<file path="src/rtl/seq_restoring_divider_if.sv">
// Start/done handshake and result bus of the sequential restoring divider.
// The master drives operands and start; the divider (slave) returns results and status.
interface seq_restoring_divider_if #(
   parameter int N = 16
);
   logic             start;
   logic [2*N-1:0]   dividend;
   logic [N-1:0]     divisor;
   logic             busy;
   logic             done;
   logic [N-1:0]     quotient;
   logic [N-1:0]     remainder;
   logic             div_by_zero;
   logic             overflow;

   modport master (
      output start, dividend, divisor,
      input  busy, done, quotient, remainder, div_by_zero, overflow
   );

   modport slave (
      input  start, dividend, divisor,
      output busy, done, quotient, remainder, div_by_zero, overflow
   );
endinterface

</file>
<file path="src/rtl/seq_restoring_divider.sv">
// Unsigned restoring divider: 2N-bit dividend / N-bit divisor, one quotient bit per clock.
// Zero divisors and quotients wider than N bits bypass the iteration via a one-cycle FINISH state.
module seq_restoring_divider #(
   parameter int N = 16
) (
   input  logic                  clk,
   input  logic                  reset,
   seq_restoring_divider_if.slave bus
);
   localparam int CW = $clog2(N);

   typedef enum logic [1:0] {S_IDLE, S_RUN, S_FINISH} state_t;

   state_t         r_state;
   logic [N-1:0]   r_rem;
   logic [N-1:0]   r_q;
   logic [N-1:0]   r_dvs;
   logic [CW-1:0]  r_cnt;
   logic           r_dbz_pend;
   logic           r_busy;
   logic           r_done;
   logic [N-1:0]   r_quot;
   logic [N-1:0]   r_remd;
   logic           r_dbz;
   logic           r_ovf;

   logic [N-1:0]   w_hi;
   logic [N:0]     w_t;
   logic [N:0]     w_diff;
   logic           w_ge;
   logic [N-1:0]   w_rnext;
   logic [N-1:0]   w_qnext;
   logic           w_unused;

   assign w_hi = bus.dividend[2*N-1:N];

   // The trial value is N+1 bits so the bit shifted out of the partial remainder takes part in the compare.
   always_comb begin
      w_t     = {r_rem, r_q[N-1]};
      w_diff  = w_t - {1'b0, r_dvs};
      w_ge    = (w_t >= {1'b0, r_dvs});
      w_rnext = w_ge ? w_diff[N-1:0] : w_t[N-1:0];
      w_qnext = {r_q[N-2:0], w_ge};
   end

   // After a successful subtract the difference is below the divisor, so its top bit is always zero.
   assign w_unused = w_diff[N];

   always_ff @(posedge clk or posedge reset) begin
      if (reset) begin
         r_state    <= S_IDLE;
         r_rem      <= '0;
         r_q        <= '0;
         r_dvs      <= '0;
         r_cnt      <= '0;
         r_dbz_pend <= 1'b0;
         r_busy     <= 1'b0;
         r_done     <= 1'b0;
         r_quot     <= '0;
         r_remd     <= '0;
         r_dbz      <= 1'b0;
         r_ovf      <= 1'b0;
      end else begin
         r_done <= 1'b0;
         case (r_state)
            S_IDLE: begin
               if (bus.start) begin
                  r_dvs      <= bus.divisor;
                  r_rem      <= w_hi;
                  r_q        <= bus.dividend[N-1:0];
                  r_cnt      <= '0;
                  r_busy     <= 1'b1;
                  r_dbz_pend <= (bus.divisor == '0);
                  if (bus.divisor == '0 || w_hi >= bus.divisor) begin
                     r_state <= S_FINISH;
                  end else begin
                     r_state <= S_RUN;
                  end
               end
            end
            S_RUN: begin
               r_rem <= w_rnext;
               r_q   <= w_qnext;
               r_cnt <= r_cnt + CW'(1);
               if (r_cnt == CW'(N-1)) begin
                  r_quot  <= w_qnext;
                  r_remd  <= w_rnext;
                  r_dbz   <= 1'b0;
                  r_ovf   <= 1'b0;
                  r_done  <= 1'b1;
                  r_busy  <= 1'b0;
                  r_state <= S_IDLE;
               end
            end
            S_FINISH: begin
               // r_q still holds the captured low dividend half, which is the divide-by-zero remainder.
               r_quot  <= '1;
               r_remd  <= r_dbz_pend ? r_q : '0;
               r_dbz   <= r_dbz_pend;
               r_ovf   <= ~r_dbz_pend;
               r_done  <= 1'b1;
               r_busy  <= 1'b0;
               r_state <= S_IDLE;
            end
            default: begin
               r_busy  <= 1'b0;
               r_state <= S_IDLE;
            end
         endcase
      end
   end

   assign bus.busy        = r_busy;
   assign bus.done        = r_done;
   assign bus.quotient    = r_quot;
   assign bus.remainder   = r_remd;
   assign bus.div_by_zero = r_dbz;
   assign bus.overflow    = r_ovf;
endmodule

</file>
<file path="src/flat_wrapper.sv">
// flat-port wrapper written by rule: the top's interface ports become plain ports
module seq_restoring_divider_flat 
#(
   parameter int N = 16
)
  (clk, reset, bus_start, bus_dividend, bus_divisor, bus_busy, bus_done, bus_quotient, bus_remainder, bus_div_by_zero, bus_overflow);
  seq_restoring_divider_if #(.N(N)) bus_i ();
  input  logic clk;
  input  logic reset;
  input wire logic [$bits(bus_i.start)-1:0] bus_start;
  input wire logic [$bits(bus_i.dividend)-1:0] bus_dividend;
  input wire logic [$bits(bus_i.divisor)-1:0] bus_divisor;
  output wire logic [$bits(bus_i.busy)-1:0] bus_busy;
  output wire logic [$bits(bus_i.done)-1:0] bus_done;
  output wire logic [$bits(bus_i.quotient)-1:0] bus_quotient;
  output wire logic [$bits(bus_i.remainder)-1:0] bus_remainder;
  output wire logic [$bits(bus_i.div_by_zero)-1:0] bus_div_by_zero;
  output wire logic [$bits(bus_i.overflow)-1:0] bus_overflow;
  assign bus_i.start = bus_start;
  assign bus_i.dividend = bus_dividend;
  assign bus_i.divisor = bus_divisor;
  assign bus_busy = bus_i.busy;
  assign bus_done = bus_i.done;
  assign bus_quotient = bus_i.quotient;
  assign bus_remainder = bus_i.remainder;
  assign bus_div_by_zero = bus_i.div_by_zero;
  assign bus_overflow = bus_i.overflow;
  seq_restoring_divider #(.N(N)) u_core (.clk(clk), .reset(reset), .bus(bus_i));
endmodule
</file>
<file path="config.mk">
export PLATFORM = ihp-sg13g2
export DESIGN_NAME = seq_restoring_divider_flat
export DESIGN_NICKNAME = d
export VERILOG_FILES = /design/src/rtl/seq_restoring_divider_if.sv /design/src/rtl/seq_restoring_divider.sv /design/src/flat_wrapper.sv
export SDC_FILE = /design/constraint.sdc
export NUM_CORES = 1
export LEC_CHECK = 0
export BUFFER_PORTS_ARGS = -buffer_cell sg13g2_buf_2
export CORE_AREA = 20 20 163 166
export CTS_BUF_LIST = sg13g2_buf_2
export CTS_CLUSTER_DIAMETER = 80
export DETAILED_ROUTE_END_ITERATION = 8
export DIE_AREA = 0 0 183 186
export PLACE_DENSITY = 0.7
export RECOVER_POWER = 25
export SYNTH_ARGS = -nofsm -noshare
export SYNTH_HDL_FRONTEND = slang
export SYNTH_SLANG_ARGS = --single-unit
</file>
<file path="constraint.sdc">
create_clock -name clk -period 6.5 [get_ports clk]
set_clock_uncertainty 0.05 [all_clocks]
set_input_delay 0.975 -clock clk [delete_from_list [all_inputs] [get_ports clk]]
set_output_delay 0.975 -clock clk [all_outputs]
set_load 0.1 [all_outputs]
</file>
==> results.cfg, run 1 <==
[status]
status = finished, violations left
violations = max-fanout violations

[power_and_ir_drop]
ir_drop_uv = 5840
leakage_uw = 0.608
powerDensity_nw_per_um2 = 243

[die]
core_um2 = 19900
rows = 37
die_h_um = 186
n_tap_cell = 0
dieArea_um2 = 34000
die_w_um = 183
ios = 87
start_util = 0.494

[drt]
drtPass1Iterations = 4
dr_total_vias = 5042
drt-wirelength-per-cell_um = 27.8
drc = 0
ant_nets = 0
drt-initial-drc-count = 275
routed_via_density = 6.46
drt-total-wl_um = 21700

[clock_tree]
cts_max_level = 4
cts_setup_buffers = 0
cts_buffers = 17
cts_sinks = 91
cts_max_path_buffers = 2
cts.reportedPaths.clkPinSlew_ns = 0.10
cts_tree = built
ctsHoldBuffers = 0
cts-root-buf = buf_2
post_cts_resized = 0
clk_latency_ns = 0.35

[worst_setup_path]
cp_common_cell = a221oi_1
required_ns = 6.65
cpMaxStageDelayCell = a221oi_1
cpPeakStageDelay_ns = 0.35
cp_max_fo = 8
crit_path_end_kind = flip-flop
critPathArrivalTime_ns = 2.66
criticalPathCategory = reg -> reg
cp-start-kind = flip-flop
worstPathCellList = nand2b_1 > a221oi_1 > nor2_2 > o21ai_1 > nor4_1 > nor4_2 > a221oi_1 > buf_1 > buf_1 > nor3_1 > xnor2_1 > a221oi_1

[sta]
drv_fanout = 1
slew_headroom = 0.783
hold_ws_ns = 0.252
setup_violations = 0
fmax_ghz = 0.399
setup-tns-final_ns = 0
hold_violations = 0
min_period_over_period = 0.386
tightest_slew_ns = 0.543
rsz0062_at_grt = false
finalCriticalPeriod_ns = 2.51
final-max-slew-violation-count = 0

[final_layout]
fill_cells = 1194
diodes = 0
layout-drive-gt1-share = 0.149
instances_no_fill = 780
utilization = 0.541
fin_nets = 828
area_delta_synth_final_pct = 9.49

[global_route]
grt_max_degree = 17
track_usage = 0.0870
grt_pass1_wl_um = 34300
grt.overflow.total = 0
grt_pass1_vias = 5131
antenna_found_initial = 0

[place]
place_inst = 758
io_buffer_count = 86
gp_congestion = 0.531
hpwl_um = 17700

[yosys]
ys_ff_latch = 91
ys_types = 30
post-synth-top-count-cell = dfrbpq_1
synth.top_cell.area_share = 0.453
synth_area_leaders = dfrbpq_1, o21ai_1, nand2_1, a22oi_1, a21oi_1
synth_area_leader_cell = dfrbpq_1
syn-num-nets = 711
avgSynthCellArea_um2 = 14.9
synth_seq_area_share = 0.453
synthFlopType = dfrbpq_1
yosys-top-cells-count = dfrbpq_1, o21ai_1, nand2_1
syn_area_um2 = 9850
yosysWarnings = 1
synth_cells = 660

[job]
maxCapViolations = 0

[min_path]
hold_class = reg -> reg
## layout make-up
cell class,count,area (um2),share of cell area
multi-input cells,487,4750,0.441
flip-flops and latches,91,4460,0.413
repair buffers,144,1200,0.111
inverters,36,196,0.0182
clock buffers,17,154,0.0143
clock inverters,5,27.2,0.00252
## sequential cells by signal, indices dropped and copies added (netlist names)
register and flops:
u_core.bus.div_by_zero 1, u_core.r_cnt 4, u_core.r_rem 16, u_core.r_dbz_pend 1, u_core.bus.done 1, u_core.r_state 2
u_core.bus.busy 1, u_core.r_dvs 16, u_core.bus.overflow 1, u_core.bus.quotient 16, u_core.bus.remainder 16, u_core.r_q 16
## per-layer routing
layer   global-route usage  wire, um  vias to the layer above
Metal2               0.209     10500                     2298
Metal4             0.00134       761                        0
Metal5                   0         0                        -
Metal1                   -         -                     2582
Metal3               0.146     10400                      162
## kinds of logic after synthesis
family | Yosys count | share of synthesized area
simple gates | 270 | 0.243
compound gates | 180 | 0.182
flops | 91 | 0.453
buf+inv | 82 | 0.0650
xor+xnor | 28 | 0.0413
mux | 9 | 0.0166
## cells in the final DEF (no fill, tap or decap), types with 11 or more instances in the layout
cell type,synthesis,final
o21ai_1,86,86
xnor2_1,23,23
nor4_1,11,11
and2_1,20,20
buf_2,5,101
a22oi_1,34,34
inv_1,36,41
buf_1,32,60
nor3_1,21,21
a21oi_1,40,40
nor2b_1,19,19
a221oi_1,13,13
nand3_1,23,23
nand2_1,79,79
nor2_1,43,43
nand2b_1,23,23
dfrbpq_1,91,91
## stage by stage
stage          setup WS [ns]  power, uW  area, um2
3_3_place_gp            4.16       2400      10600
2_1_floorplan           3.70       2190       9850
5_1_grt                 3.84       2770      10800
3_5_place_dp            4.10       2430      10600
6_report                3.99       2620      10800
4_1_cts                 4.07       2610      10800
## critical path: cells and delay by family (launching register included)
kind / cells / cell delay, ns
xor gates and xnor gates: 1 / 0.11
buffers and inverters: 2 / 0.41
and+or+nand+nor: 5 / 0.76
DFF: 1 / 0.28
AOI/OAI and AO/OA: 4 / 0.75
## final timing paths
check                                     from                endpoint  slack (ns)  depth (start not counted)
max in group asynchronous                reset  u_core.bus.quotient[5]        4.72                          5
hold / removal             u_core.bus.overflow     u_core.bus.overflow        0.25                          2
hold reg to reg            u_core.bus.overflow     u_core.bus.overflow        0.25                          2
setup reg to reg               u_core.r_rem[0]         u_core.r_rem[6]        3.99                         12
setup / recovery               u_core.r_rem[0]         u_core.r_rem[6]        3.99                         12
min in group asynchronous                reset        u_core.r_rem[14]        0.90                          2
## power by group
group	switching [uW]	total (uW)	internal, uW
registers	149	1200	1050
clock network	127	181	53.6
logic	794	1240	442
total	1070	2620	1540
Power figures use the tool's default switching activity.
==> run 2, diff against run 1 <==
==> constraint.sdc (replaced) <==
create_clock -name clk -period 2.5 [get_ports clk]
set_clock_uncertainty 0.05 [all_clocks]
set_input_delay 0.375 -clock clk [delete_from_list [all_inputs] [get_ports clk]]
set_output_delay 0.375 -clock clk [all_outputs]
set_load 0.1 [all_outputs]
==> run 2 against run 1 <==
The flow still finishes with violations (max-fanout violations). Worst setup slack got worse by 3.9 ns. Design area increased by 0.72%. Hold slack got worse by 0.073 ns. Critical path depth increased by 1. Total power increased to 2.6 times the previous value. Clock-buffer cell count unchanged. Sequential power increased to 2.6 times the previous value. Routed wire length about the same. Non-clock buffer count increased by 8. Critical path type unchanged.
==> results.cfg, run 2 (synthesized netlist as in run 1, its figures left out) <==
[global_route]
grt.overflow.total = 0
antenna_found_initial = 0
grt_max_degree = 17
grt_pass1_wl_um = 33400
grt_pass1_vias = 5034
track_usage = 0.0849

[power_and_ir_drop]
leakage_uw = 0.611
power.switching_uw = 2790
power_frac_comb = 0.478
powerDensity_nw_per_um2 = 630
p_int_uw = 4050
ir_drop_uv = 9050
swShare = 0.408
pwr-share-seq = 0.455
clkPwrFrac = 0.066

[status]
status = finished, violations left
violations = max-fanout violations

[drt]
wl_metal4_um = 935
metal3_length_um = 10300
drt-total-wl_um = 21700
drtPass1Iterations = 4
dr_total_vias = 5158
drt-initial-drc-count = 254
drt-wirelength-per-cell_um = 27.5
routed_via_density = 6.55
top_layer = Metal5
drt-metal2-wl_um = 10500
ant_nets = 0
drc = 0

[clock_tree]
cts-root-buf = buf_2
cts_sinks = 91
cts.reportedPaths.clkPinSlew_ns = 0.07
cts_max_path_buffers = 2
cts_tree = built
ctsHoldBuffers = 0
cts_max_level = 4
clk_latency_ns = 0.32
cts_buffers = 17

[job]
maxCapViolations = 0

[final_layout]
layout-drive-gt1-share = 0.155
diodes = 0
area_delta_synth_final_pct = 10.3
mostFrequentLayoutCell = buf_2
finish.instance_area_um2 = 10900
layout_common_cells = buf_2, dfrbpq_1, o21ai_1
instances_no_fill = 788
fin_nets = 836

[sta]
min_period_over_period = 0.947
drv_fanout = 1
rsz0062_at_grt = false
tightest_slew_ns = 0.477
setup-tns-final_ns = 0
setup_violations = 0
setup_ws_ns = 0.132
hold_violations = 0
final-max-slew-violation-count = 0
hold_ws_ns = 0.178
fmax_ghz = 0.422
finalCriticalPeriod_ns = 2.37
slew_headroom = 0.810

[worst_setup_path]
required_ns = 2.63
critPathArrivalTime_ns = 2.50
cp-start-kind = flip-flop
crit_path_end_kind = flip-flop
cp_max_fo = 8
criticalPathCategory = reg -> reg

[die]
core_um2 = 19900
die_h_um = 186
ios = 87
die_w_um = 183
rows = 37
n_tap_cell = 0
dieArea_um2 = 34000
start_util = 0.494

[place]
dpl_cell_area_um2 = 10600
place_inst = 760
hpwl_um = 17600
io_buffer_count = 86
dp_slack_ns = 0.155
gp_congestion = 0.539

[min_path]
hold_class = in -> reg
## run 2: what timing repair did
item,4_1_cts,5_1_grt
endpoints found under the setup margin,0,14
gates resized for setup,0,1
setup buffers,0,6
## run 2: power groups by stage
stage	clock [uW]	combinational (uW)	sequential, uW
floorplan	0	2240	3450
global placement	0	3090	3130
detailed placement	0	3180	3150
CTS	466	3190	3110
global route	516	3540	3170
finish	454	3270	3120
## run 2: cell type report
class                      count  area [um2]
sequential                    91        4460
clock inverter                 5        27.2
clock buffer                  17         154
multi-input combinational    487        4760
timing repair buffer         152        1260
inverter                      36         196
fill                        1163        9080
## run 2: worst paths after layout
path | from | endpoint | slack, ns | depth (start not counted)
min | bus_divisor[11] | u_core.r_dvs[11] | 0.18 | 3
max in group asynchronous | reset | u_core.r_rem[0] | 1.31 | 5
max | u_core.r_rem[9] | u_core.r_rem[5] | 0.13 | 13
max reg2reg | u_core.r_rem[9] | u_core.r_rem[5] | 0.13 | 13
min in group asynchronous | reset | u_core.r_rem[11] | 0.37 | 2
min reg2reg | u_core.bus.overflow | u_core.bus.overflow | 0.25 | 2
## run 2: metal layers
| layer | global-route usage | up-vias |
|---|---|---|
| Metal5 | 0 | - |
| Metal4 | 0.00175 | 4 |
| Metal3 | 0.141 | 170 |
| Metal2 | 0.204 | 2370 |
| Metal1 | - | 2614 |
## run 2: critical path, cell delays in order, from the launching register on
cell and delay [ns]:
dfrbpq_1 0.25, buf_1 0.19, nor2b_1 0.14, a221oi_1 0.05, o21ai_1 0.25, nor3_1 0.10, or2_1 0.14, nor4_2 0.20
a221oi_1 0.18, buf_1 0.19, buf_2 0.16, nor3_2 0.11, xnor2_1 0.10, a221oi_1 0.13
## run 2: through the flow
stage / total power [uW] / util
floorplan: 5680 / -
global placement: 6220 / 0.533
detailed placement: 6330 / 0.533
CTS: 6760 / 0.542
global route: 7220 / 0.545
finish: 6840 / 0.545
